## src/rtl/multicycle_control.sv

```systemverilog
// multicycle_control: multi-cycle sequencer for the MIPS-subset datapath.
// Steps each instruction through FETCH/DECODE/EXEC/MEM/WB and shares one
// memory port between instruction fetch and data access via req/ready.
//
// Ports:
//   clk, reset          rising-edge clock, synchronous active-high reset
//   opcode              IR[31:26], stable from DECODE onward
//   br_cond             ALU compare result for beq/bne (sampled in EXEC)
//   mem_ready           memory completes the current request this cycle
//   mem_req, mem_we     memory request / write qualifier
//   mem_addr_src        0 = PC, 1 = ALU result register
//   ir_we, pc_we, reg_we  load strobes for IR, PC, register file
//   AluCtrl, s_*        datapath selects (decode selects follow opcode)
//   state               current state for debug
//   trap                illegal opcode seen (sticky until reset)
//   instr_count         retired-instruction counter, wraps
module multicycle_control #(
    parameter int unsigned CNT_W = 32
) (
    input  logic             clk,
    input  logic             reset,
    input  logic [5:0]       opcode,
    input  logic             br_cond,
    input  logic             mem_ready,
    output logic             mem_req,
    output logic             mem_we,
    output logic             mem_addr_src,
    output logic             ir_we,
    output logic             pc_we,
    output logic             reg_we,
    output logic [2:0]       AluCtrl,
    output logic             s_Imext,
    output logic             s_A_src,
    output logic             s_B_src,
    output logic [1:0]       s_PC_src,
    output logic             s_reg_wb_src,
    output logic             s_reg_wb_dst,
    output logic [2:0]       state,
    output logic             trap,
    output logic [CNT_W-1:0] instr_count
);

    typedef enum logic [2:0] {
        S_FETCH  = 3'd0,
        S_DECODE = 3'd1,
        S_EXEC   = 3'd2,
        S_MEM    = 3'd3,
        S_WB     = 3'd4,
        S_TRAP   = 3'd5
    } state_t;

    localparam logic [5:0] OP_R     = 6'h00;
    localparam logic [5:0] OP_J     = 6'h02;
    localparam logic [5:0] OP_BEQ   = 6'h04;
    localparam logic [5:0] OP_BNE   = 6'h05;
    localparam logic [5:0] OP_ADDI  = 6'h08;
    localparam logic [5:0] OP_SLTI  = 6'h0a;
    localparam logic [5:0] OP_SLTIU = 6'h0b;
    localparam logic [5:0] OP_ANDI  = 6'h0c;
    localparam logic [5:0] OP_ORI   = 6'h0d;
    localparam logic [5:0] OP_LUI   = 6'h0f;
    localparam logic [5:0] OP_LW    = 6'h23;
    localparam logic [5:0] OP_SW    = 6'h2b;

    state_t state_q;
    state_t state_d;
    logic   retire;
    logic   legal;
    logic   is_j;
    logic   is_br;
    logic   is_mem;
    logic   is_sw;

    assign state = state_q;

    // Opcode decode: datapath selects and instruction class flags
    always_comb begin
        legal        = 1'b1;
        AluCtrl      = 3'd0;
        s_Imext      = 1'b0;
        s_A_src      = 1'b0;
        s_B_src      = 1'b1;
        s_reg_wb_src = 1'b0;
        s_reg_wb_dst = 1'b1;
        case (opcode)
            OP_R: begin
                AluCtrl      = 3'd7;
                s_B_src      = 1'b0;
                s_reg_wb_dst = 1'b0;
            end
            OP_J:     AluCtrl = 3'd0;
            OP_BEQ: begin
                AluCtrl = 3'd5;
                s_A_src = 1'b1;
            end
            OP_BNE: begin
                AluCtrl = 3'd6;
                s_A_src = 1'b1;
            end
            OP_ADDI:  AluCtrl = 3'd2;
            OP_SLTI:  AluCtrl = 3'd3;
            OP_SLTIU: AluCtrl = 3'd4;
            OP_ANDI: begin
                AluCtrl = 3'd0;
                s_Imext = 1'b1;
            end
            OP_ORI: begin
                AluCtrl = 3'd1;
                s_Imext = 1'b1;
            end
            OP_LUI:   AluCtrl = 3'd0;
            OP_LW: begin
                AluCtrl      = 3'd2;
                s_reg_wb_src = 1'b1;
            end
            OP_SW:    AluCtrl = 3'd2;
            default:  legal = 1'b0;
        endcase
    end

    assign is_j   = (opcode == OP_J);
    assign is_br  = (opcode == OP_BEQ) || (opcode == OP_BNE);
    assign is_sw  = (opcode == OP_SW);
    assign is_mem = (opcode == OP_LW) || is_sw;

    // Next state and strobes; completion strobes are Mealy on mem_ready
    always_comb begin
        state_d      = state_q;
        retire       = 1'b0;
        mem_req      = 1'b0;
        mem_we       = 1'b0;
        mem_addr_src = 1'b0;
        ir_we        = 1'b0;
        pc_we        = 1'b0;
        reg_we       = 1'b0;
        s_PC_src     = 2'b00;
        case (state_q)
            S_FETCH: begin
                mem_req = 1'b1;
                if (mem_ready) begin
                    ir_we   = 1'b1;
                    pc_we   = 1'b1;
                    state_d = S_DECODE;
                end
            end
            S_DECODE: begin
                if (!legal) begin
                    state_d = S_TRAP;
                end else if (is_j) begin
                    pc_we    = 1'b1;
                    s_PC_src = 2'b01;
                    retire   = 1'b1;
                    state_d  = S_FETCH;
                end else begin
                    state_d = S_EXEC;
                end
            end
            S_EXEC: begin
                if (is_br) begin
                    if (br_cond) begin
                        pc_we    = 1'b1;
                        s_PC_src = 2'b10;
                    end
                    retire  = 1'b1;
                    state_d = S_FETCH;
                end else if (is_mem) begin
                    state_d = S_MEM;
                end else begin
                    state_d = S_WB;
                end
            end
            S_MEM: begin
                mem_req      = 1'b1;
                mem_addr_src = 1'b1;
                mem_we       = is_sw;
                if (mem_ready) begin
                    if (is_sw) begin
                        retire  = 1'b1;
                        state_d = S_FETCH;
                    end else begin
                        state_d = S_WB;
                    end
                end
            end
            S_WB: begin
                reg_we  = 1'b1;
                retire  = 1'b1;
                state_d = S_FETCH;
            end
            S_TRAP:  state_d = S_TRAP;
            default: state_d = S_FETCH;
        endcase
        // Reset abandons any access in flight
        if (reset) begin
            mem_req  = 1'b0;
            mem_we   = 1'b0;
            ir_we    = 1'b0;
            pc_we    = 1'b0;
            reg_we   = 1'b0;
            s_PC_src = 2'b00;
        end
    end

    // State, sticky trap flag and retired-instruction counter
    always_ff @(posedge clk) begin
        if (reset) begin
            state_q     <= S_FETCH;
            trap        <= 1'b0;
            instr_count <= '0;
        end else begin
            state_q <= state_d;
            if (state_d == S_TRAP) begin
                trap <= 1'b1;
            end
            if (retire) begin
                instr_count <= instr_count + CNT_W'(1);
            end
        end
    end

endmodule

```

## config.mk

```make
export PLATFORM = ihp-sg13g2
export DESIGN_NAME = multicycle_control
export DESIGN_NICKNAME = d
export VERILOG_FILES = /design/src/rtl/multicycle_control.sv
export SDC_FILE = /design/constraint.sdc
export NUM_CORES = 1
export LEC_CHECK = 0
export ABC_AREA = 0
export BUFFER_PORTS_ARGS = -buffer_cell sg13g2_buf_1
export CAP_MARGIN = 15
export CORE_UTILIZATION = 40
export DETAILED_ROUTE_END_ITERATION = 10
export PLACE_DENSITY = 0.59
export SLEW_MARGIN = 20
export SYNTH_ARGS = -nofsm -noshare
export SYNTH_HDL_FRONTEND = slang
export SYNTH_SLANG_ARGS = --single-unit
```

## constraint.sdc

```tcl
create_clock -name clk -period 2.21 [get_ports clk]
set_input_delay 0.221 -clock clk [delete_from_list [all_inputs] [get_ports clk]]
set_output_delay 0.221 -clock clk [all_outputs]
set_load 0.01 [all_outputs]
```

## ihp-sg13g2_excerpts/config.mk

```make
# Some lines of ihp-sg13g2/config.mk
# The design's config.mk overrides what is set with ?=.
export DONT_USE_CELLS += \
sg13g2_lgcp_1 \
sg13g2_sighold \
sg13g2_slgcp_1 \
sg13g2_dfrbp_2
export IO_PLACER_V ?= Metal2
export IO_PLACER_H ?= Metal3
export MIN_ROUTING_LAYER    ?= Metal2
export MAX_ROUTING_LAYER    ?= Metal5
```

## ihp-sg13g2_excerpts/tech.lef

```lef
# Some lines of ihp-sg13g2/lef/sg13g2_tech.lef
LAYER Metal1
  TYPE ROUTING ;
  DIRECTION HORIZONTAL ;
  PITCH 0.42 ;
  WIDTH 0.16 ;
END Metal1
LAYER Metal2
  TYPE ROUTING ;
  DIRECTION VERTICAL ;
  PITCH 0.48 ;
  WIDTH 0.20 ;
END Metal2
LAYER Metal3
  TYPE ROUTING ;
  DIRECTION HORIZONTAL ;
  PITCH 0.42 ;
  WIDTH 0.20 ;
END Metal3
LAYER Metal4
  TYPE ROUTING ;
  DIRECTION VERTICAL ;
  PITCH 0.48 ;
  WIDTH 0.20 ;
END Metal4
LAYER Metal5
  TYPE ROUTING ;
  DIRECTION HORIZONTAL ;
  PITCH 0.42 ;
  WIDTH 0.20 ;
END Metal5
# Some lines of ihp-sg13g2/lef/sg13g2_stdcell.lef
SITE CoreSite
  CLASS CORE ;
  SIZE 0.48 BY 3.78 ;
END CoreSite
```

## ihp-sg13g2_excerpts/setRC.tcl

```tcl
# Some lines of ihp-sg13g2/setRC.tcl
# Resistance in kohm and capacitance in pF, per um of wire. Final timing uses extracted values instead.
set_layer_rc -layer Metal2 -resistance 2.53519E-03 -capacitance 1.69121E-04
set_layer_rc -layer Metal3 -resistance 1.54329E-03 -capacitance 1.82832E-04
set_layer_rc -layer Metal4 -resistance 6.31424E-04 -capacitance 1.66454E-04
set_layer_rc -layer Metal5 -resistance 6.84051E-04 -capacitance 8.57431E-05
set_wire_rc -signal -resistance 2.07259E-03 -capacitance 1.73072E-04
set_wire_rc -clock -resistance 2.48603E-03 -capacitance 1.44812E-04
```

## ihp-sg13g2_excerpts/cells.lib

```liberty
/* Parts of the Liberty data used for synthesis and timing (excerpt, values as in the source). It
   holds, for a selection of cell families, the type with the most instances after synthesis of run
   1. It also covers part of the worst setup path after synthesis of run 1. Delay tables are given
   for some arcs of that path. Of an arc's conditions, only those that set its delay on the path are
   kept. Everything else is left out. */
/* ihp-sg13g2/lib/sg13g2_stdcell_typ_1p20V_25C.lib */
library (sg13g2_stdcell_typ_1p20V_25C) {
  delay_model : table_lookup;
  capacitive_load_unit (1,pf);
  leakage_power_unit : "1pW";
  time_unit : "1ns";
  voltage_unit : "1V";
  nom_temperature : 25;
  nom_voltage : 1.2;
  operating_conditions (sg13g2_stdcell_typ_1p20V_25C) {
    process : 1;
    temperature : 25;
    voltage : 1.2;
  }
  lu_table_template (TIMING_DELAY_7x7ds1) {
    variable_1 : input_net_transition;
    variable_2 : total_output_net_capacitance;
  }
  cell (sg13g2_a21oi_1) {
    area : 9.072;
    cell_leakage_power : 114.477;
    pin (Y) {
      direction : "output";
      function : "!((A1*A2)+B1)";
      max_capacitance : 0.3;
      timing () {
        related_pin : "B1";
        timing_sense : negative_unate;
        timing_type : combinational;
        when : "(A1 * !A2)";
        cell_rise (TIMING_DELAY_7x7ds1) {
          index_1 ("0.0186, 0.0966, 0.174, 0.3294, 0.6408, 1.263, 2.5074");
          index_2 ("0.001, 0.0234, 0.039, 0.0648, 0.108, 0.18, 0.3");
          values ( \
            "0.0442518, 0.177882, 0.26846, 0.41776, 0.667508, 1.08338, 1.7764", \
            "0.0714742, 0.213119, 0.303945, 0.453705, 0.703854, 1.11994, 1.81422", \
            "0.0880628, 0.246723, 0.338496, 0.488213, 0.738568, 1.15557, 1.84807", \
            "0.110441, 0.306734, 0.407092, 0.56081, 0.811394, 1.22783, 1.92065", \
            "0.141166, 0.397947, 0.520893, 0.695059, 0.958079, 1.3774, 2.0701", \
            "0.181362, 0.523613, 0.681658, 0.900786, 1.2082, 1.66193, 2.36418", \
            "0.233712, 0.687653, 0.901985, 1.1898, 1.58521, 2.13159, 2.91669" \
          );
        }
      }
    }
    pin (A1) {
      direction : "input";
      capacitance : 0.00301392;
    }
    pin (A2) {
      direction : "input";
      capacitance : 0.00304949;
    }
    pin (B1) {
      direction : "input";
      capacitance : 0.00287829;
    }
  }
  cell (sg13g2_dfrbpq_1) {
    area : 48.9888;
    cell_leakage_power : 510.516;
    pin (Q) {
      direction : "output";
      function : "IQ";
      max_capacitance : 0.3;
    }
    pin (CLK) {
      direction : "input";
      capacitance : 0.00276968;
    }
    pin (D) {
      direction : "input";
      capacitance : 0.00141962;
    }
    pin (RESET_B) {
      direction : "input";
      capacitance : 0.00508666;
    }
    ff (IQ,IQN) {
      clear : "RESET_B'";
      clocked_on : "CLK";
      next_state : "D";
    }
  }
  cell (sg13g2_nand4_1) {
    area : 10.8864;
    pin (Y) {
      direction : "output";
      function : "!(A*B*C*D)";
      max_capacitance : 0.3;
      timing () {
        related_pin : "B";
        timing_sense : negative_unate;
        timing_type : combinational;
        cell_fall (TIMING_DELAY_7x7ds1) {
          index_1 ("0.0186, 0.0966, 0.174, 0.3294, 0.6408, 1.263, 2.5074");
          index_2 ("0.001, 0.0234, 0.039, 0.0648, 0.108, 0.18, 0.3");
          values ( \
            "0.0712232, 0.249198, 0.371532, 0.573904, 0.912287, 1.4768, 2.41725", \
            "0.0971045, 0.281225, 0.404159, 0.607289, 0.945852, 1.51009, 2.45048", \
            "0.115536, 0.311595, 0.435433, 0.638403, 0.97753, 1.54208, 2.48256", \
            "0.142168, 0.366828, 0.495835, 0.701153, 1.0408, 1.60588, 2.54714", \
            "0.179651, 0.458491, 0.602686, 0.821321, 1.16821, 1.73442, 2.67545", \
            "0.235331, 0.597597, 0.774187, 1.02576, 1.4034, 1.98936, 2.93715", \
            "0.322433, 0.80121, 1.02814, 1.34115, 1.78887, 2.44142, 3.4374" \
          );
        }
      }
    }
    pin (A) {
      direction : "input";
      capacitance : 0.00287103;
    }
    pin (B) {
      direction : "input";
      capacitance : 0.00301034;
    }
    pin (C) {
      direction : "input";
      capacitance : 0.00302907;
    }
    pin (D) {
      direction : "input";
      capacitance : 0.00299934;
    }
  }
  cell (sg13g2_nor2_1) {
    area : 7.2576;
    cell_leakage_power : 82.9235;
    pin (Y) {
      direction : "output";
      function : "!(A+B)";
      max_capacitance : 0.3;
    }
    pin (A) {
      direction : "input";
      capacitance : 0.00304068;
    }
    pin (B) {
      direction : "input";
      capacitance : 0.00291906;
    }
  }
}
```

=== Use of the excerpt's cells after synthesis of run 1 ===
{| class="wikitable"
|+ Instances and area
! cell !! count !! area (µm²)
|-
| nor2_1 || 43 || 312.1
|-
| a21oi_1 || 37 || 335.7
|-
| dfrbpq_1 || 36 || 1763.6
|-
| nand4_1 || 14 || 152.4
|-
| types not in the excerpt (25) || 197 || 2128.3
|-
| total || 327 || 4692.0
|}

=== Worst setup path after synthesis of run 1, arc by arc ===
Ideal clock, no wire load.

* Kind: register -> register
* Launch clock arrival: 0.0000 ns

{| class="wikitable"
|+ Arc by arc
! cell !! arc !! transitions !! slew at the input (ns) !! fanout !! load capacitance (pF) !! cell delay (ns) !! output arrival (ns)
|-
| dfrbpq_1 || CLK->Q || rise->rise || 0.0000 || 6 || 0.0246 || 0.2159 || 0.2159
|-
| nand4_1 || B->Y || rise->fall || 0.1080 || 4 || 0.0138 || 0.2060 || 0.4218
|-
| nor4_2 || C->Y || fall->rise || 0.1893 || 3 || 0.0084 || 0.1802 || 0.6020
|-
| buf_2 || A->X || rise->rise || 0.1482 || 10 || 0.0312 || 0.1572 || 0.7593
|-
| nand4_1 || D->Y || rise->fall || 0.0766 || 1 || 0.0028 || 0.1167 || 0.8760
|-
| a21oi_1 || B1->Y || fall->rise || 0.0820 || 1 || 0.0051 || 0.0920 || 0.9680
|-
| mux2_1 || S->X || rise->fall || 0.0784 || 1 || 0.0014 || 0.1655 || 1.1335
|}

* Arrival: 1.1335 ns
* Data required time: 2.0882 ns
* Slack: 0.9547 ns

==> results.ini, run 1 <==
[clock_tree]
cts_buffer_depth=2
h-tree-depth=3
ctsResizeCount=0
ctsHoldBuffers=0
insertion_delay_ns=0.23
cts_tree=done
cts.sinks=36
cts-root-buf=buf_4
clk_pin_slew_ns=0.05
post-cts-setup-buffer-count=0
cts_buffers=9

[global_route]
grt_pass1_wl_um=15300
antenna_found_initial=0
grt_pass1_vias=2536
overflow=0
grtUsageTotal=0.0653
grt_max_degree=9

[synth]
ys_warn_count=1
synth_common_cells=43 x nor2_1, 37 x a21oi_1, 36 x dfrbpq_1
avgSynthCellArea_um2=14.3
synth.area.top_cells=dfrbpq_1 38%, mux2_1 12%, a21oi_1 7.2%
ys_seq_area_frac=0.376
ys.flop_type=dfrbpq_1
synth_top_area_share=0.376
syn_inst=327
synth.distinct_cells=29
yosysTopAreaCell=dfrbpq_1
syn_area_um2=4690
ys_ff_latch=36
yosys.cell_count.top_type=nor2_1

[worst_setup_path]
cp_slowest_stage_delay_ns=0.34
critical_path_required_ns=2.32
critPathSlowestCell=nor4_2
cp-start-kind=register
crit_type=register to register
crit_top_cell=nand4_1
cp_max_fo=7
cp_cell_sequence=nand4_1 > nor4_2 > buf_2 > buf_1 > nand4_1 > a21oi_1 > mux2_1
worstPathArrival_ns=1.79
end_kind=register

[sta]
drv_fanout=0
tns_ns=0
timing.final.crit_share=0.759
final_max_slew_viol_count=0
hold_viol=0
worst_slew_pin_slew_ns=0.355
hold-worst-slack_ns=0.298
rsz0062_at_grt=false
finClkSkew_ns=0.00761
max_slew_margin=0.858
final-setup-viol-count=0
fmax_ghz=0.596
period_minus_slack_ns=1.68

[placement]
hpwl_um=7470
gp_congestion=0.506
port_buffers=61

[pwr]
power_density_nw_per_um2=237
irDropWorstVdd_mv=2.75
p_leak_nw=375

[outcome]
status=finished clean

[routing]
wl_um=9450
routed_via_density=5.60
vias=2470
drc=0
ant_nets=0
first_pass_iters=4
drt_iter0_markers=140
wl_per_cell_um=21.4

[finish]
drive_gt1_frac=0.0317
fill_cells=744
area_delta_synth_final_pct=17.9
final_util=0.484
n_antenna_cell=0
fin_nets=449

[floorplanning]
core_area_um2=11400
dieArea_um2=20500
die_x_um=143
row_count=28
die_h_um=143
taps=0
pin_count=62
initial_core_util=0.410

[worst_hold_path]
hold_class=register to register

[flow_run]
cap_violations=0

cells in the final DEF (no fill, tap or decap):
master,n
tiehi,36
and3_1,4
o21ai_1,13
a21o_1,1
or2_1,4
mux2_1,30
nor4_1,4
or4_1,1
nor4_2,4
and2_1,10
buf_2,1
nor2_1,43
a21oi_1,37
buf_1,88
buf_4,9
and4_1,5
a22oi_1,1
nor2b_1,34
nand3b_1,1
nand2b_1,6
a221oi_1,2
nand2_1,14
inv_1,16
nor3_1,12
nand4_1,14
or3_1,2
nand3_1,13
dfrbpq_1,36
power by group:
part	internal [mW]	total (mW)	switching [mW]
logic	0.0340	0.100	0.0662
registers	0.888	0.891	0.00368
clock network	0.155	0.318	0.163
total	1.08	1.31	0.233
cell type report:
class / count / area [µm²] / share of cell area
Multi-Input combinational cell: 255 / 2640 / 0.477
Sequential cell: 36 / 1760 / 0.319
Timing Repair Buffer: 89 / 648 / 0.117
Tie cell: 36 / 261 / 0.0472
Clock buffer: 9 / 131 / 0.0236
Inverter: 12 / 65.3 / 0.0118
Clock inverter: 4 / 21.8 / 0.00394
cells by family (layout without fill, tap and decap cells):
kind of cell | after synthesis | in the layout | share of synthesized area
multiplexers | 30 | 30 | 0.116
buffers and inverters | 35 | 114 | 0.0599
AO/OA/AOI/OAI | 54 | 54 | 0.108
flip-flops | 36 | 36 | 0.376
other | 1 | 36 | 0.00155
AND/OR/NAND/NOR | 171 | 171 | 0.339
worst max-delay path, delay by kind of cell (launching register included):
kind	cells	cell delay (ns)
AOI/OAI and AO/OA	1	0.11
buffers and inverters	2	0.32
DFF	1	0.24
muxes	1	0.17
and+or+nand+nor	3	0.72
stage by stage:
stage / cells / area, µm² / setup WS, ns / power (mW)
finish: 441 / 5530 / 0.533 / 1.31
global route: 441 / 5530 / 0.312 / 1.37
CTS: 441 / 5530 / 0.519 / 1.32
detailed placement: 428 / 5380 / 0.541 / 1.00
global placement: 428 / 5380 / 0.590 / 1.00
floorplan: 362 / 4950 / 0.955 / 0.969
sequential cells by signal, indices dropped and copies added, names as in the netlist:
signal	flops
instr_count	32
trap	1
state	3
metal layers:
layer   share of wire  wire [µm]  GRT usage
Metal5              0          0          0
Metal4          0.017        162          0
Metal3           0.47       4420      0.108
Metal2           0.51       4870      0.159
final timing paths:
check | cells past startpoint | to | slack [ns] | from
worst max-delay path | 7 | instr_count[21] | 0.53 | instr_count[2]
worst min-delay path | 2 | trap | 0.30 | trap
worst max register to register | 7 | instr_count[21] | 0.53 | instr_count[2]
worst min register to register | 2 | trap | 0.30 | trap
Note: power is estimated with default switching activity, not from simulation.
==> run 2, diff against run 1 <==
- PLACE_DENSITY: 0.59 -> 0.62
- clock period: 2.21 -> 1.5 ns (I/O delays scaled with it)
==> results.ini, run 2 (same netlist as run 1, synthesis figures left out) <==
[routing]
first_pass_iters=4
routed_via_density=5.52
routed-wl-metal3_um=4200
drc=0
vias=2524
drt_iter0_markers=112
ant_nets=0
wl_um=9550
wl_metal2_um=5190
wl_per_cell_um=20.9
wl_metal4_um=155

[worst_setup_path]
crit_family=simple AND/OR/NAND/NOR gates
crit_type=register to register
reg2regPathDepth=7
cp_max_fo=6
critical_path_required_ns=1.61
startpoint=instr_count[9]
worstPathArrival_ns=1.46
cp_slowest_stage_delay_ns=0.22
crit_cells=7
critPathSlowestCell=dfrbpq_1
end_kind=register
cp-start-kind=register
cp_num_buf_inv=2
cp_cell_sequence=nand4_1 > nor4_2 > buf_2 > buf_2 > nand4_1 > a21oi_1 > mux2_1
reg2reg_from=instr_count[9]

[pwr]
p_total_mw=1.93
p_leak_nw=373
power_density_nw_per_um2=342
irDropWorstVdd_mv=3.34

[clock_tree]
ctsHoldBuffers=0
post-cts-setup-buffer-count=0
cts_tree=done
cts_buffer_depth=2
clk_pin_slew_ns=0.04
ctsResizeCount=0
insertion_delay_ns=0.23
cts-root-buf=buf_4
cts.sinks=36
cts_buffers=9
h-tree-depth=3

[sta]
worst_slew_pin_slew_ns=0.240
hold_viol=0
hold-worst-slack_ns=0.275
period_minus_slack_ns=1.35
final-setup-viol-count=0
final_max_slew_viol_count=0
drv_fanout=0
layout_setup_ws_ns=0.151
fmax_ghz=0.742
rsz0062_at_grt=false
tns_ns=0
timing.final.crit_share=0.899
finClkSkew_ns=0.00485
max_slew_margin=0.904

[floorplanning]
core_area_um2=11400
taps=0
dieArea_um2=20500
die_x_um=143
die_h_um=143
pin_count=62
initial_core_util=0.410
row_count=28

[placement]
port_buffers=61
pre_cts_ws_ns=0.0497
placed_area_um2=5490
dpl.cell_count=443
hpwl_um=7690
gp_congestion=0.506

[finish]
mostFrequentLayoutCells=102 x buf_1, 43 x nor2_1, 37 x a21oi_1
top_register=instr_count
fin_cells=457
drive_gt1_frac=0.0350
finalInstanceArea_um2=5650
fill_cells=717
mostFrequentLayoutCell=buf_1
n_antenna_cell=0
fin_nets=465
final_util=0.494
area_delta_synth_final_pct=20.4
largest_reg_flops=32

[outcome]
status=finished clean

[worst_hold_path]
hold_start=reset
hold_depth=3
hold_class=primary input to register

[global_route]
grt_pass1_wl_um=15900
grt_pass1_vias=2638
grt_max_degree=9
grtUsageTotal=0.0675
antenna_found_initial=0
overflow=0

[flow_run]
cap_violations=0

## run 2: cell type report
cell class / instances / area [µm²] / area share
clock inverter: 4 / 21.8 / 0.00385
timing repair buffer: 105 / 767 / 0.136
sequential: 36 / 1760 / 0.312
multi-input combinational: 255 / 2640 / 0.467
inverter: 12 / 65.3 / 0.0116
tie: 36 / 261 / 0.0462
clock buffer: 9 / 131 / 0.0231
## run 2: power breakdown
group | internal [mW] | switching, mW
logic | 0.0516 | 0.0986
registers | 1.31 | 0.00632
clock network | 0.228 | 0.239
## run 2: path summary, 6_finish.rpt
kind                     endpoint  slack (ns)
hold reg to reg              trap        0.30
setup reg to reg  instr_count[25]        0.15
setup / recovery  instr_count[25]        0.15
hold / removal    instr_count[30]        0.28
## run 2: layer usage
| metal | GRT usage | vias to the layer above | share of wire |
|---|---|---|---|
| Metal2 | 0.166 | 1105 | 0.54 |
| Metal4 | 0 | 0 | 0.016 |
| Metal3 | 0.110 | 37 | 0.44 |
| Metal5 | 0 | - | 0 |
| Metal1 | - | 1382 | - |
## run 2: tightest hold or removal path: cells and delay by family
kind                   cells  cell delay (ns)
buffers and inverters      1             0.15
multiplexers               1             0.11
AND/OR/NAND/NOR            1             0.07
==> run 3, diff against run 2 <==
- PLACE_DENSITY: 0.62 -> 0.59
- clock period: 1.5 -> 1.4 ns (I/O delays scaled with it)
==> results.ini, run 3 (same netlist as run 1, synthesis figures left out) <==
[floorplanning]
core_area_um2=11400
initial_core_util=0.410
row_count=28
taps=0
die_x_um=143
die_h_um=143
dieArea_um2=20500
pin_count=62

[worst_hold_path]
hold_class=primary input to register

[clock_tree]
clk_pin_slew_ns=0.05
ctsHoldBuffers=0
cts.sinks=36
cts-root-buf=buf_4
cts_buffer_depth=2
cts_tree=done
cts_buffers=9
insertion_delay_ns=0.23
h-tree-depth=3

[placement]
gp_congestion=0.510
placed_area_um2=5610
pre_cts_ws_ns=0.0332
hpwl_um=7950
port_buffers=61

[worst_setup_path]
crit_top_cell=nand4_1
cp_cell_sequence=nand4_1 > nor4_2 > buf_2 > buf_4 > nand4_1 > a21oi_1 > mux2_1
crit_type=register to register
critical_path_required_ns=1.51
end_kind=register
crit_family=simple AND/OR/NAND/NOR gates
worstPathArrival_ns=1.40
cp_slowest_stage_delay_ns=0.22
cp_num_buf_inv=2
cp_max_fo=8
critPathSlowestCell=dfrbpq_1
cp-start-kind=register

[global_route]
overflow=0
grt_pass1_vias=2621
grtUsageTotal=0.0679
grt_pass1_wl_um=15900
grt_max_degree=9
antenna_found_initial=0

[sta]
drv_fanout=0
final-setup-viol-count=0
timing.final.crit_share=0.923
hold_viol=0
worst_slew_pin_slew_ns=0.236
finClkSkew_ns=0.00600
layout_setup_ws_ns=0.108
max_slew_margin=0.906
final_max_slew_viol_count=0
period_minus_slack_ns=1.29
fmax_ghz=0.774

[finish]
largest_reg_flops=32
mostFrequentLayoutCells=107 x buf_1, 43 x nor2_1, 36 x dfrbpq_1, 36 x tiehi, 35 x a21oi_1
fin_nets=478
n_antenna_cell=0
fill_cells=698
area_delta_synth_final_pct=23.4
top_register=instr_count
mostFrequentLayoutCell=buf_1
finalInstanceArea_um2=5790
drive_gt1_frac=0.0553

[routing]
wl_um=9870
ant_nets=0
wl_per_cell_um=21.0
routed_via_density=5.51
first_pass_iters=4
vias=2592
drc=0
drt_iter0_markers=158

[outcome]
status=finished clean

[pwr]
power_density_nw_per_um2=358
irDropWorstVdd_mv=3.03
p_leak_nw=368

[flow_run]
cap_violations=0

==> run 3: changes by cell type in the layout (fill, tap and decap cells not counted) <==
cell,delta
buf_1,+5
buf_2,+4
buf_4,+4
a21oi_1,-2
a21oi_2,+2
==> run 3: what timing repair did <==
| action | in CTS | in global routing |
|---|---|---|
| endpoints found under the setup margin | 0 | 17 |
| setup buffers | 0 | 1 |
| gates resized for setup | 0 | 5 |
==> run 3: worst paths after layout <==
kind	startpoint	slack, ns	depth (start not counted)	to
worst min register to register	trap	0.30	2	trap
worst max-delay path	instr_count[8]	0.11	7	instr_count[25]
worst max register to register	instr_count[8]	0.11	7	instr_count[25]
worst min-delay path	reset	0.16	2	state[1]
==> run 3: final cells by class <==
class                      instances  area, µm²  share of cell area
tie                               36        261              0.0451
inverter                          12       65.3              0.0113
clock inverter                     4       21.8             0.00376
sequential                        36       1760               0.305
multi-input combinational        255       2650               0.458
timing repair buffer             118        898               0.155
clock buffer                       9        131              0.0226
==> run 3: per-layer routing <==
metal | share of wire | GRT usage | wire [µm]
Metal3 | 0.45 | 0.107 | 4470
Metal4 | 0.025 | 0 | 250
Metal5 | 0 | 0 | 0
Metal2 | 0.52 | 0.172 | 5150
==> run 3: where the power goes <==
part,total (mW),internal [mW],switching (mW)
sequential,1.41,1.40,0.00629
combinational,0.170,0.0608,0.109
clock,0.498,0.244,0.254
==> run 3: through the flow <==
step	setup TNS (ns)	power, mW	std cells	hold WS (ns)	util
after detailed placement	0	1.59	456	0.287	0.490
after global routing	-0.00790	2.16	470	0.152	0.507
after CTS	0	2.10	469	0.147	0.504
final	0	2.08	470	0.161	0.507
after global placement	0	1.59	456	0.283	0.490
after floorplan	0	1.53	362	0.295	-
